## src/rtl/sample_averager.sv

```systemverilog
// sample_averager
//   Consumes 8-bit samples over an active-low dav_/rfd handshake, groups them
//   in blocks of 2**GROUP_LOG2, and publishes the truncated mean and the peak
//   of each block downstream over the same handshake (this block as producer).
//   No new sample is accepted while a result is pending downstream.
//
// Ports
//   clock     system clock, all logic on posedge
//   reset     synchronous, active-high
//   dav_in_   upstream data valid (active low)
//   d_in      upstream sample, unsigned
//   rfd_in    ready-for-data to upstream (active high)
//   dav_out_  result valid to downstream (active low)
//   rfd_out   downstream ready-for-data
//   avg       block mean, floor(sum / N)
//   peak      block maximum
module sample_averager #(
    parameter int GROUP_LOG2 = 2
) (
    input  logic       clock,
    input  logic       reset,
    input  logic       dav_in_,
    input  logic [7:0] d_in,
    output logic       rfd_in,
    output logic       dav_out_,
    input  logic       rfd_out,
    output logic [7:0] avg,
    output logic [7:0] peak
);
    localparam int SW = 8 + GROUP_LOG2;
    // A zero-width counter is illegal, so GROUP_LOG2 = 0 keeps one bit that never moves.
    localparam int CW = (GROUP_LOG2 > 0) ? GROUP_LOG2 : 1;
    localparam logic [CW-1:0] LAST = CW'((1 << GROUP_LOG2) - 1);

    typedef enum logic [1:0] {W0, W1, O0, O1} state_t;

    state_t        state, state_n;
    logic [SW-1:0] sum, sum_n;
    logic [CW-1:0] cnt, cnt_n;
    logic [7:0]    pk, pk_n;
    logic          rfd_n, dav_n;
    logic [7:0]    avg_n, peak_n;
    logic [7:0]    mean;

    // Sum is wide enough that the shifted mean always fits in 8 bits.
    assign mean = 8'(sum >> GROUP_LOG2);

    always_comb begin
        state_n = state;
        sum_n   = sum;
        cnt_n   = cnt;
        pk_n    = pk;
        rfd_n   = rfd_in;
        dav_n   = dav_out_;
        avg_n   = avg;
        peak_n  = peak;
        case (state)
            W0: if (!dav_in_) begin
                sum_n   = sum + SW'(d_in);
                pk_n    = (d_in > pk) ? d_in : pk;
                rfd_n   = 1'b0;
                state_n = W1;
            end
            // One capture per handshake: wait here until upstream releases dav_in_.
            W1: if (dav_in_) begin
                if (cnt == LAST) begin
                    state_n = O0;
                end else begin
                    cnt_n   = cnt + CW'(1);
                    rfd_n   = 1'b1;
                    state_n = W0;
                end
            end
            // Data and dav_out_ go out on the same edge; rewritten each cycle
            // with identical values so they stay stable while dav_out_ is low.
            O0: begin
                avg_n  = mean;
                peak_n = pk;
                dav_n  = 1'b0;
                if (!rfd_out) state_n = O1;
            end
            O1: begin
                dav_n = 1'b1;
                if (rfd_out) begin
                    sum_n   = '0;
                    pk_n    = '0;
                    cnt_n   = '0;
                    rfd_n   = 1'b1;
                    state_n = W0;
                end
            end
            default: state_n = W0;
        endcase
    end

    always_ff @(posedge clock) begin
        if (reset) begin
            state    <= W0;
            sum      <= '0;
            cnt      <= '0;
            pk       <= '0;
            rfd_in   <= 1'b1;
            dav_out_ <= 1'b1;
            avg      <= '0;
            peak     <= '0;
        end else begin
            state    <= state_n;
            sum      <= sum_n;
            cnt      <= cnt_n;
            pk       <= pk_n;
            rfd_in   <= rfd_n;
            dav_out_ <= dav_n;
            avg      <= avg_n;
            peak     <= peak_n;
        end
    end
endmodule

```

## config.mk

```make
export PLATFORM = asap7
export DESIGN_NAME = sample_averager
export DESIGN_NICKNAME = d
export VERILOG_FILES = /design/src/rtl/sample_averager.sv
export SDC_FILE = /design/constraint.sdc
export NUM_CORES = 1
export LEC_CHECK = 0
export ABC_CLOCK_PERIOD_IN_PS = 610
export BUFFER_PORTS_ARGS = -buffer_cell BUFx2_ASAP7_75t_R
export CORE_ASPECT_RATIO = 0.75
export CORE_MARGIN = 0.75
export CORE_UTILIZATION = 45
export CORNER = BC
export CTS_CLUSTER_SIZE = 20
export DETAILED_ROUTE_END_ITERATION = 6
export GPL_TIMING_DRIVEN = 0
export PLACE_DENSITY = 0.67
export REMOVE_ABC_BUFFERS = 1
export SYNTH_ARGS = -nofsm -noshare
export SYNTH_HDL_FRONTEND = slang
export SYNTH_SLANG_ARGS = --single-unit
```

## constraint.sdc

```tcl
# times in ps, capacitances in fF
create_clock -name clock -period 610 [get_ports clock]
set_input_delay 61 -clock clock [delete_from_list [all_inputs] [get_ports clock]]
set_output_delay 61 -clock clock [all_outputs]
set_load 2 [all_outputs]
```

## asap7_excerpts/config.mk

```make
# From asap7/config.mk (excerpt)
# The design's config.mk overrides what is set with ?=.
export DONT_USE_CELLS          = *x1p*_ASAP7* *xp*_ASAP7*
export DONT_USE_CELLS          += SDF* ICG*
export PLACE_DENSITY ?= 0.60
export MIN_ROUTING_LAYER       ?= M2
export MIN_CLK_ROUTING_LAYER   ?= M4
export MAX_ROUTING_LAYER       ?= M7
```

## asap7_excerpts/tech.lef

```lef
# From asap7/lef/asap7_tech_1x_201209.lef (excerpt)
LAYER M2
  TYPE ROUTING ;
  DIRECTION HORIZONTAL ;
  WIDTH 0.018 ;
  PITCH 0.045 0.036 ;
END M2
LAYER M3
  TYPE ROUTING ;
  DIRECTION VERTICAL ;
  PITCH 0.036 ;
  WIDTH 0.018 ;
END M3
LAYER M4
  TYPE ROUTING ;
  DIRECTION HORIZONTAL ;
  PITCH 0.048 ;
  WIDTH 0.024 ;
END M4
LAYER M5
  TYPE ROUTING ;
  DIRECTION VERTICAL ;
  PITCH 0.048 ;
  WIDTH 0.024 ;
END M5
LAYER M6
  TYPE ROUTING ;
  DIRECTION HORIZONTAL ;
  PITCH 0.064 ;
  WIDTH 0.032 ;
END M6
LAYER M7
  TYPE ROUTING ;
  DIRECTION VERTICAL ;
  PITCH 0.064 ;
  WIDTH 0.032 ;
  TYPE ROUTING ;
  DIRECTION VERTICAL ;
END M7
# From asap7/lef/asap7sc7p5t_28_R_1x_220121a.lef (excerpt)
SITE asap7sc7p5t
  CLASS CORE ;
  SIZE 0.054 BY 0.270 ;
END asap7sc7p5t
```

## asap7_excerpts/setRC.tcl

```tcl
# From asap7/setRC.tcl (excerpt)
# Resistance in kohm and capacitance in fF, per um of wire. Final timing uses extracted values instead.
set_layer_rc -layer M2 -resistance 4.62311E-02 -capacitance 1.84542E-01
set_layer_rc -layer M3 -resistance 3.63251E-02 -capacitance 1.53955E-01
set_layer_rc -layer M4 -resistance 2.03083E-02 -capacitance 1.89434E-01
set_layer_rc -layer M5 -resistance 1.93005E-02 -capacitance 1.71593E-01
set_layer_rc -layer M6 -resistance 1.18619E-02 -capacitance 1.76146E-01
set_layer_rc -layer M7 -resistance 1.25311E-02 -capacitance 1.47030E-01
set_wire_rc -signal -resistance 3.23151E-02 -capacitance 1.73323E-01
set_wire_rc -clock -resistance 5.13971E-02 -capacitance 1.44549E-01
```

## asap7_excerpts/cells.lib

```liberty
/* Parts of the Liberty data used for synthesis and timing (excerpt, values as in the source). It
   holds, for a selection of cell families, the type with the most total area after synthesis (run
   1). It also covers part of the worst setup path after layout (run 1). Some of that path's arcs
   have their delay table, with only the index points near the path's slews and loads. Of an arc's
   conditions, only those that set its delay on the path are kept. Units and nominal conditions, the
   same in each file, are given once. Other cells, attributes and tables are omitted. */
/* asap7/lib/NLDM/asap7sc7p5t_AO_RVT_FF_nldm_211120.lib.gz */
library (asap7sc7p5t_AO_RVT_FF_nldm_211120) {
  delay_model : table_lookup;
  capacitive_load_unit (1,ff);
  leakage_power_unit : "1pW";
  time_unit : "1ps";
  voltage_unit : "1V";
  input_threshold_pct_fall : 50;
  input_threshold_pct_rise : 50;
  nom_temperature : 0;
  nom_voltage : 0.77;
  output_threshold_pct_fall : 50;
  output_threshold_pct_rise : 50;
  slew_lower_threshold_pct_fall : 10;
  slew_lower_threshold_pct_rise : 10;
  slew_upper_threshold_pct_fall : 90;
  slew_upper_threshold_pct_rise : 90;
  operating_conditions (PVT_0P77V_0C) {
    process : 1;
    temperature : 0;
    voltage : 0.77;
  }
  lu_table_template (delay_template_7x7_x1) {
    variable_1 : input_net_transition;
    variable_2 : total_output_net_capacitance;
  }
  cell (AO21x1_ASAP7_75t_R) {
    area : 0.08748;
    pin (Y) {
      direction : output;
      function : "(A1 * A2) + (B)";
      max_capacitance : 46.08;
      timing () {
        related_pin : "A1";
        timing_sense : positive_unate;
        timing_type : combinational;
        cell_fall (delay_template_7x7_x1) {
          index_1 ("40, 80");
          index_2 ("2.88, 5.76, 11.52");
          values ( \
            "28.9883, 36.0342, 49.4996", \
            "35.103, 42.2648, 55.7363" \
          );
        }
      }
    }
    pin (A1) {
      direction : input;
      capacitance : 0.620008;
      rise_capacitance : 0.620008;
      fall_capacitance : 0.611597;
    }
    pin (A2) {
      direction : input;
      capacitance : 0.634173;
      rise_capacitance : 0.634173;
      fall_capacitance : 0.634001;
    }
    pin (B) {
      direction : input;
      capacitance : 0.634463;
      rise_capacitance : 0.626818;
      fall_capacitance : 0.634463;
    }
  }
}
/* asap7/lib/NLDM/asap7sc7p5t_INVBUF_RVT_FF_nldm_220122.lib.gz */
library (asap7sc7p5t_INVBUF_RVT_FF_nldm_211120) {
  lu_table_template (delay_template_7x7_x1) {
    variable_1 : input_net_transition;
    variable_2 : total_output_net_capacitance;
  }
  cell (INVx1_ASAP7_75t_R) {
    area : 0.04374;
    leakage_power () {
      value : 32.6162;
    }
    pin (Y) {
      direction : output;
      function : "!A";
      max_capacitance : 46.08;
      timing () {
        related_pin : "A";
        timing_sense : negative_unate;
        timing_type : combinational;
        cell_fall (delay_template_7x7_x1) {
          index_1 ("40, 80, 160");
          index_2 ("5.76, 11.52");
          values ( \
            "27.2499, 40.9069", \
            "35.6269, 53.035", \
            "45.8437, 69.4384" \
          );
        }
      }
    }
    pin (A) {
      direction : input;
      capacitance : 0.683716;
      rise_capacitance : 0.683678;
      fall_capacitance : 0.683716;
    }
  }
}
/* asap7/lib/NLDM/asap7sc7p5t_OA_RVT_FF_nldm_211120.lib.gz */
library (asap7sc7p5t_OA_RVT_FF_nldm_211120) {
  lu_table_template (delay_template_7x7_x1) {
    variable_1 : input_net_transition;
    variable_2 : total_output_net_capacitance;
  }
  cell (OA211x2_ASAP7_75t_R) {
    area : 0.11664;
    leakage_power () {
      value : 109.87;
    }
    pin (Y) {
      direction : output;
      function : "(A1 * B * C) + (A2 * B * C)";
      max_capacitance : 92.16;
    }
    pin (A1) {
      direction : input;
      capacitance : 0.541166;
      rise_capacitance : 0.536639;
      fall_capacitance : 0.541166;
    }
    pin (A2) {
      direction : input;
      capacitance : 0.570419;
      rise_capacitance : 0.570067;
      fall_capacitance : 0.570419;
    }
    pin (B) {
      direction : input;
      capacitance : 0.437017;
      rise_capacitance : 0.437017;
      fall_capacitance : 0.430291;
    }
    pin (C) {
      direction : input;
      capacitance : 0.447261;
      rise_capacitance : 0.447261;
      fall_capacitance : 0.439142;
    }
  }
  cell (OA21x2_ASAP7_75t_R) {
    area : 0.10206;
    pin (Y) {
      direction : output;
      function : "(A1 * B) + (A2 * B)";
      max_capacitance : 92.16;
      timing () {
        related_pin : "B";
        timing_sense : positive_unate;
        timing_type : combinational;
        when : "(A1 * A2)";
        cell_fall (delay_template_7x7_x1) {
          index_1 ("5, 10, 20");
          index_2 ("1.44, 2.88");
          values ( \
            "12.4677, 14.5516", \
            "14.1352, 16.1933", \
            "17.1927, 19.2881" \
          );
        }
      }
    }
    pin (A1) {
      direction : input;
      capacitance : 0.618357;
      rise_capacitance : 0.61012;
      fall_capacitance : 0.618357;
    }
    pin (A2) {
      direction : input;
      capacitance : 0.64849;
      rise_capacitance : 0.64849;
      fall_capacitance : 0.648421;
    }
    pin (B) {
      direction : input;
      capacitance : 0.636321;
      rise_capacitance : 0.636321;
      fall_capacitance : 0.629252;
    }
  }
}
/* asap7/lib/NLDM/asap7sc7p5t_SIMPLE_RVT_FF_nldm_211120.lib.gz */
library (asap7sc7p5t_SIMPLE_RVT_FF_nldm_250407) {
  lu_table_template (delay_template_7x7) {
    variable_1 : input_net_transition;
    variable_2 : total_output_net_capacitance;
  }
  cell (NOR2x1_ASAP7_75t_R) {
    area : 0.08748;
    pin (Y) {
      direction : output;
      function : "(!A * !B)";
      max_capacitance : 46.08;
      timing () {
        related_pin : "B";
        timing_sense : negative_unate;
        timing_type : combinational;
        cell_rise (delay_template_7x7) {
          index_1 ("5, 10");
          index_2 ("0.72, 1.44");
          values ( \
            "5.97304, 7.93538", \
            "7.35075, 9.4301" \
          );
        }
      }
    }
    pin (A) {
      direction : input;
      capacitance : 1.08944;
      rise_capacitance : 1.05275;
      fall_capacitance : 1.08944;
    }
    pin (B) {
      direction : input;
      capacitance : 1.10419;
      rise_capacitance : 1.10419;
      fall_capacitance : 1.10223;
    }
  }
  cell (OR3x1_ASAP7_75t_R) {
    area : 0.08748;
    pin (Y) {
      direction : output;
      function : "(A) + (B) + (C)";
      max_capacitance : 46.08;
      timing () {
        related_pin : "C";
        timing_sense : positive_unate;
        timing_type : combinational;
        cell_fall (delay_template_7x7) {
          index_1 ("5, 10, 20, 40");
          index_2 ("0.72, 1.44, 2.88, 5.76, 11.52, 23.04");
          values ( \
            "19.7481, 22.3152, 26.5745, 33.9556, 47.627, 74.3527", \
            "20.6325, 23.1986, 27.4568, 34.8433, 48.5186, 75.2448", \
            "22.3352, 24.8895, 29.1497, 36.5426, 50.231, 76.9363", \
            "24.8863, 27.5249, 31.9081, 39.4055, 53.1461, 79.8719" \
          );
        }
      }
    }
    pin (A) {
      direction : input;
      capacitance : 0.653695;
      rise_capacitance : 0.653695;
      fall_capacitance : 0.652467;
    }
    pin (B) {
      direction : input;
      capacitance : 0.613187;
      rise_capacitance : 0.60146;
      fall_capacitance : 0.613187;
    }
    pin (C) {
      direction : input;
      capacitance : 0.646268;
      rise_capacitance : 0.633163;
      fall_capacitance : 0.646268;
    }
  }
}
/* asap7/lib/NLDM/asap7sc7p5t_SEQ_RVT_FF_nldm_220123.lib */
library (asap7sc7p5t_SEQ_RVT_FF_nldm_220123) {
  lu_table_template (delay_template_7x7) {
    variable_1 : input_net_transition;
    variable_2 : total_output_net_capacitance;
  }
  cell (DFFHQNx1_ASAP7_75t_R) {
    area : 0.2916;
    leakage_power () {
      value : 150.698;
    }
    pin (QN) {
      direction : output;
      function : "IQN";
      max_capacitance : 46.08;
      timing () {
        related_pin : "CLK";
        timing_sense : non_unate;
        timing_type : rising_edge;
        cell_rise (delay_template_7x7) {
          index_1 ("20, 40");
          index_2 ("11.52, 23.04");
          values ( \
            "71.7458, 102.15", \
            "75.4545, 105.863" \
          );
        }
      }
    }
    pin (CLK) {
      direction : input;
      capacitance : 0.52201;
      rise_capacitance : 0.517449;
      fall_capacitance : 0.52201;
    }
    pin (D) {
      direction : input;
      capacitance : 0.62135;
      rise_capacitance : 0.62135;
      fall_capacitance : 0.619256;
    }
    ff (IQN,IQNN) {
      clocked_on : "CLK";
      next_state : "!D";
    }
  }
}
```

# [Cells and area after synthesis (run 1), for the excerpt's cell types]
[synth_cell_usage] cell_type="DFFHQNx1" n=40 area_um2=11.664
[synth_cell_usage] cell_type="OA211x2" n=25 area_um2=2.916
[synth_cell_usage] cell_type="INVx1" n=48 area_um2=2.100
[synth_cell_usage] cell_type="OA21x2" n=18 area_um2=1.837
[synth_cell_usage] cell_type="OR3x1" n=21 area_um2=1.837
[synth_cell_usage] cell_type="AO21x1" n=16 area_um2=1.400
[synth_cell_usage] cell_type="NOR2x1" n=15 area_um2=1.312
[synth_cell_usage] cell_type="types not in the excerpt (28)" n=104 area_um2=12.203
[synth_cell_usage] cell_type="total" n=287 area_um2=35.269

# [Slew, load and delay along the final worst setup path (run 1)]
# Extracted parasitics: loads include the wires, and delays are computed at the effective capacitance, not at the whole load.
[layout_launch] path_type="register to register" launch_clk_at_ps=40.2
[layout_path_arcs] cell_type="DFFHQNx1" arc="CLK->QN" edges="rise->rise" wire_delay_in_ps=0.0 in_slew_ps=30.3 output_load_fF=17.65 arc_delay_ps=88.4 out_arrival_ps=128.5
[layout_path_arcs] cell_type="INVx1" arc="A->Y" edges="rise->fall" wire_delay_in_ps=3.4 in_slew_ps=116.0 output_load_fF=7.49 arc_delay_ps=45.9 out_arrival_ps=177.8
[layout_path_arcs] cell_type="AO21x1" arc="A1->Y" edges="fall->fall" wire_delay_in_ps=0.8 in_slew_ps=63.7 output_load_fF=3.05 arc_delay_ps=32.9 out_arrival_ps=211.6
[layout_path_arcs] cell_type="OR3x1" arc="C->Y" edges="fall->fall" wire_delay_in_ps=0.3 in_slew_ps=19.7 output_load_fF=6.06 arc_delay_ps=36.8 out_arrival_ps=248.7
[layout_path_arcs] cell_type="OR3x1" arc="C->Y" edges="fall->fall" wire_delay_in_ps=0.8 in_slew_ps=36.2 output_load_fF=0.69 arc_delay_ps=24.3 out_arrival_ps=273.8
[layout_path_arcs] cell_type="OA21x2" arc="B->Y" edges="fall->fall" wire_delay_in_ps=0.0 in_slew_ps=9.9 output_load_fF=1.23 arc_delay_ps=13.8 out_arrival_ps=287.6
[layout_path_arcs] cell_type="NOR2x1" arc="B->Y" edges="fall->rise" wire_delay_in_ps=0.1 in_slew_ps=8.7 output_load_fF=1.09 arc_delay_ps=8.0 out_arrival_ps=295.7
[layout_capture] arrival_ps=295.9 required_time_ps=640.5 slack_ps=344.6

==> results of run 1 <==
-- synth_stat cells (4+ instances only) --
cell	count	share of area
AND2x2	6	0.015
AND3x1	8	0.020
AO21x1	16	0.040
AO22x1	4	0.015
BUFx2	11	0.023
DFFHQNx1	40	0.33
INVx1	48	0.060
MAJx2	4	0.015
NAND2x1	21	0.052
NOR2x1	15	0.037
OA211x2	25	0.083
OA21x2	18	0.052
OAI21x1	5	0.017
OR2x2	4	0.0099
OR3x1	21	0.052
XNOR2x2	6	0.027
XOR2x2	4	0.018
-- state kept, by name, summed over array words and instances, names as in the netlist --
register / flops
avg: 8
cnt: 2
dav_out_: 1
peak: 8
pk: 8
rfd_in: 1
state: 2
sum: 10
-- through the flow --
step / utilization / hold slack [ps] / power [mW] / area [um2]
5_1_grt: 0.4987 / 39.37 / 0.2637 / 38.48
3_3_place_gp: 0.4904 / 35.31 / 0.2052 / 37.84
3_5_place_dp: 0.4904 / 35.94 / 0.2061 / 37.84
4_1_cts: 0.4987 / 37.39 / 0.2567 / 38.48
2_1_floorplan: - / 34.69 / 0.1901 / 34.09
6_report: 0.4987 / 37.05 / 0.2553 / 38.48
-- path summary, 6_finish.rpt --
path	to	depth (start not counted)
min reg2reg	sum[1]	1
max reg2reg	pk[2]	6
min	sum[1]	1
max	pk[2]	6
-- power by group --
group          switching, mW  total (mW)  leakage, nW  internal [mW]
combinational         0.0400      0.0802         17.8         0.0402
sequential           0.00975       0.122         6.47          0.113
clock                 0.0376      0.0528        0.429         0.0152
total                 0.0873       0.255         24.7          0.168
-- cell type report --
type | instances | area (um2) | share of cell area
Clock buffer | 5 | 0.3645 | 0.009473
Clock inverter | 3 | 0.2770 | 0.007200
Inverter | 48 | 2.100 | 0.05457
Multi-Input combinational cell | 185 | 20.32 | 0.5282
Sequential cell | 40 | 11.66 | 0.3031
Tap cell | 56 | 1.633 | 0.04244
Timing Repair Buffer | 29 | 2.114 | 0.05495
-- cells by family after synthesis --
kind of cell | share of synthesized area
xor gates and xnor gates | 0.06036
DFF | 0.3307
AOI/OAI and AO/OA | 0.2823
buffers and inverters | 0.09301
adders and majority gates | 0.02067
and+or+nand+nor | 0.2129
-- worst register-to-register path, delay by kind of cell (launching register included) --
family,cells,stage delay (ps)
flip-flops,1,88
buffers and inverters,1,49
AO/OA/AOI/OAI,2,48
AND/OR/NAND/NOR,3,70
-- metal layers --
layer	vias up	GRT usage	part of all wire
M1	1023	-	-
M4	19	0.02411	0.080
M2	1415	0.1984	0.47
M6	0	0	0
M3	133	0.1321	0.43
M7	-	0	0
M5	0	0.01467	0.018
==> flow_summary.ini, run 1 <==
[status]
status = finished, final reports clean

[placement]
io_buffer_count = 29
gp_congestion = 0.5629
dp.cells = 358
hpwlAfterDp_um = 489.7
pre_cts_ws_ps = 324.9

[layout]
mostFrequentLayoutCells = INVx1, DFFHQNx1, BUFx2, OA211x2
antenna_cells = 0
fin_nets = 322
final_layout_size_suffix_gt1_frac = 0.3581
area_growth_pct = 9.095
fill_cells = 424
layout.cells.non_filler = 366
layout_commonest_cell = INVx1

[critical_path]
cp.buffers_inverters = 1
cp-end-kind = flop
crit_path_frequent_cell = OR3x1
worstSetupPathType = reg2reg
r2r_start = state[1]
r2r_slack_ps = 345
worst_ep_required_time_ps = 641
worst-path-max-fanout = 19
critPathLaunch = state[1]
slowest_delay_ps = 88
startpoint_type = flop
path_delay_family = flip-flops
worstPathArrival_ps = 296
slowest_stage = DFFHQNx1
crit_chain = INVx1, AO21x1, OR3x1, OR3x1, OA21x2, NOR2x1

[sta]
final-setup-viol-count = 0
slew_violations = 0
finalCritPeriodShare = 0.4350
setup_ws_ps = 344.6
finalClockSkew_ps = 3.957
fin_tns_setup_ps = 0
hold_viol = 0
worst_pin_slew_ps = 116.0
fin_crit_ps = 265.4
grt_setup_unrepaired = false
slew_headroom = 0.6374
fmax_mhz = 3768

[global_route]
grtUsageTotal = 0.07564
grt-ovfl-total = 0
grt_pass1_wl_um = 1058
grt_pass1_vias = 2279
grt_max_degree = 26

[clock_network]
tritoncts = built
cts_root_buf = BUFx2
cts_setup_buffers = 0
cts_buffers = 5
cts-hold-fix-buffers = 0
cts_resized = 0
cts_sinks = 40
cts.path.max_buffers = 2
cts_htree_levels = 2
clk_latency_ps = 41
cts.clk_slew.worst_paths_ps = 31

[floorplanning]
num_io_pins = 30
start_util = 0.4571
die_h_um = 9.167
die_w_um = 11.72
dieArea_um2 = 107.5
row_count = 28
coreArea_um2 = 77.16

[route]
wire_per_inst_um = 1.787
drc = 0
vias = 2590
routed_via_density = 7.077
drt_iter0_drc = 52
ant_nets = 0
first_pass_iters = 2
wl_m2_um = 305
route.m4.wl_um = 52
totalWireLength_um = 654
wl_m3_um = 283

[synthesis]
ys_types = 35
yosysWarnings = 1
synth_ff_type = DFFHQNx1
synth_area_um2 = 35.27
yosys_register_bits = 40
synthCells = 287
async_flop_share = 0
yosysSeqAreaShare = 0.3307
avgSynthCellArea_um2 = 0.1229

[run]
drv_cap = 0

[power]
ir_drop_v = 0.002076
p_leak_nw = 24.68
power_density_nw_per_um2 = 6635

[min_path]
min_from = sum[1]
hp-class = reg2reg
Note: power is estimated with default switching activity, not from simulation.
==> run 2, diff against run 1 <==
ABC_AREA = 1   (was not set)
ABC_CLOCK_PERIOD_IN_PS = 255   (was 610)
clock period = 255 ps   (was 610 ps; I/O delays follow)
==> flow_summary.ini, run 2 <==
[layout]
layout_commonest_cell = INVx1
top_register = sum
final_layout_size_suffix_gt1_frac = 0.2997
mostFrequentLayoutCells = INVx1, DFFHQNx1, OA21x2, BUFx2, NAND2x1
antenna_cells = 0
area_growth_pct = 10.16
fin_nets = 349
largest_reg_flops = 10
fill_cells = 440

[power]
ir_drop_v = 0.007425
p_leak_nw = 25.01
p_comb_frac = 0.521
switching_share = 0.4130
switchingPower_uw = 480.2
pwr-share-clk = 0.122
sequentialPowerShare = 0.357
p_int_uw = 682.6
power_density_nw_per_um2 = 29300

[clock_network]
cts_sinks = 40
tritoncts = built
cts.clk_slew.worst_paths_ps = 29
clk_latency_ps = 40
cts.path.max_buffers = 2
cts_htree_levels = 2
cts_buffers = 5
cts_root_buf = BUFx2

[synthesis]
synth_ff_type = DFFHQNx1
ys_types = 32
avgSynthCellArea_um2 = 0.1162
yosys_register_bits = 40
yosys-top-cells-area = DFFHQNx1, OA21x2, INVx1
yosysTopAreaCellShare = 0.3238
synth_common_cells = INVx1, DFFHQNx1, OA21x2
synthCells = 310
synth_area_um2 = 36.03
async_flop_share = 0
yosysSeqAreaShare = 0.3238
yosys.area.top_type = DFFHQNx1
yosysWarnings = 1
yosysMostFrequentCell = INVx1

[route]
drt_iter0_drc = 49
routed_via_density = 6.262
first_pass_iters = 2
drc = 0
wire_per_inst_um = 1.583
vias = 2461
totalWireLength_um = 622
ant_nets = 0

[min_path]
min_from = reset
hp-class = in2reg

[sta]
finalClockSkew_ps = 3.897
fmax_mhz = 4188
finalCritPeriodShare = 0.9364
fin_hold_ws_ps = 3.566
fin_tns_setup_ps = 0
fin_crit_ps = 238.8
worst_pin_slew_ps = 142.2
slew_headroom = 0.5555
grt_setup_unrepaired = false
slew_violations = 0
final-setup-viol-count = 0
hold_viol = 0

[critical_path]
r2r_start = state[0]
worstPathArrival_ps = 273
critPathLaunch = state[0]
crit_chain = INVx1, NOR2x1, INVx3, OA21x2, AO21x1, NAND2x1, INVx1
worstSetupPathType = reg2reg
startpoint_type = flop
worst-path-max-fanout = 18
crit_path_frequent_cell = INVx1
cp-end-kind = flop
slowest_delay_ps = 55
worst_ep_required_time_ps = 290
slowest_stage = DFFHQNx1

[placement]
gp_congestion = 0.5405
hpwlAfterDp_um = 472.6
io_buffer_count = 29

[run]
drv_cap = 0

[status]
status = finished, final reports clean

[floorplanning]
die_h_um = 9.248
start_util = 0.4620
coreArea_um2 = 77.97
num_io_pins = 30
dieArea_um2 = 109.4
row_count = 28
die_w_um = 11.83

[global_route]
grt_pass1_wl_um = 1036
busiest_layer = M2
grt_pass1_vias = 2270
use_m4 = 0.02377
grtUsageTotal = 0.07317
grtUsagem3 = 0.1242
grt_max_degree = 25
grt_use_m2 = 0.1962
grt-ovfl-total = 0
## run 2: cell types whose count changed after synthesis, moves of 5 or more
cell / before / now
OA21x2: 18 / 37
AOI21x1: 1 / 21
NAND3x1: 0 / 7
OR3x1: 21 / 0
AND2x2: 6 / 11
INVx1: 48 / 69
NOR2x1: 15 / 23
OA211x2: 25 / 1
OAI21x1: 5 / 17
## run 2: final timing paths
check | end | slack (ps) | cells after the start
hold reg to reg | dav_out_ | 37 | 1
setup / recovery | state[0] | 16 | 7
setup reg to reg | state[0] | 16 | 7
hold / removal | cnt[0] | 4 | 2
## run 2: cell type report
| type | count | area, um2 | share of cell area |
|---|---|---|---|
| clock inverter | 1 | 0.07290 | 0.001837 |
| multi-input combinational | 190 | 20.43 | 0.5147 |
| timing repair buffer | 29 | 2.114 | 0.05327 |
| clock buffer | 7 | 0.6707 | 0.01690 |
| inverter | 70 | 3.106 | 0.07825 |
| sequential | 40 | 11.66 | 0.2939 |
| tap | 56 | 1.633 | 0.04115 |
## run 2: timing repair
item	in CTS	in global routing
setup buffers	0	0
resized for setup	1	1
hold buffers	0	0
setup endpoints to repair	2	1
## run 2: power groups by stage
stage	clock network, mW	logic [mW]	registers [mW]
final	0.142	0.606	0.415
after global routing	0.153	0.638	0.419
after CTS	0.145	0.607	0.415
after detailed placement	0	0.604	0.426
after global placement	0	0.600	0.425
after floorplan	0	0.517	0.422
## run 2: routing by layer
metal,wire length [um],up-vias,share of wire
M7,0,-,0
M2,302,1316,0.49
M6,0,0,0
M5,10,0,0.016
M1,-,1030,-
M3,264,98,0.42
M4,44,17,0.071
## run 2: kinds of logic (layout without fill, tap and decap cells)
| logic type | count (synthesis) | after routing | share of synthesized area |
|---|---|---|---|
| AO/OA/AOI/OAI | 101 | 101 | 0.3023 |
| buffers and inverters | 80 | 107 | 0.1093 |
| AND/OR/NAND/NOR | 77 | 77 | 0.2113 |
| flip-flops | 40 | 40 | 0.3238 |
| XOR/XNOR | 9 | 9 | 0.04047 |
| adder cells (fa/ha/maj) | 3 | 3 | 0.01295 |
## run 2: worst max-delay path, delay by kind of cell, from the launching register on
family / cells / cell delay (ps)
buffers and inverters: 3 / 72
and+or+nand+nor: 2 / 58
AOI/OAI and AO/OA: 2 / 40
DFF: 1 / 55
## run 2: stage by stage
stage	setup WS (ps)	total power [mW]	std cells	cell area [um2]	util
4_1_cts	9.850	1.167	393	39.67	0.5088
3_5_place_dp	-17.78	1.030	385	38.91	0.4991
6_report	16.22	1.163	393	39.69	0.5090
3_3_place_gp	-17.98	1.025	385	38.91	0.4991
2_1_floorplan	24.17	0.9388	300	35.17	-
5_1_grt	4.403	1.210	393	39.69	0.5090
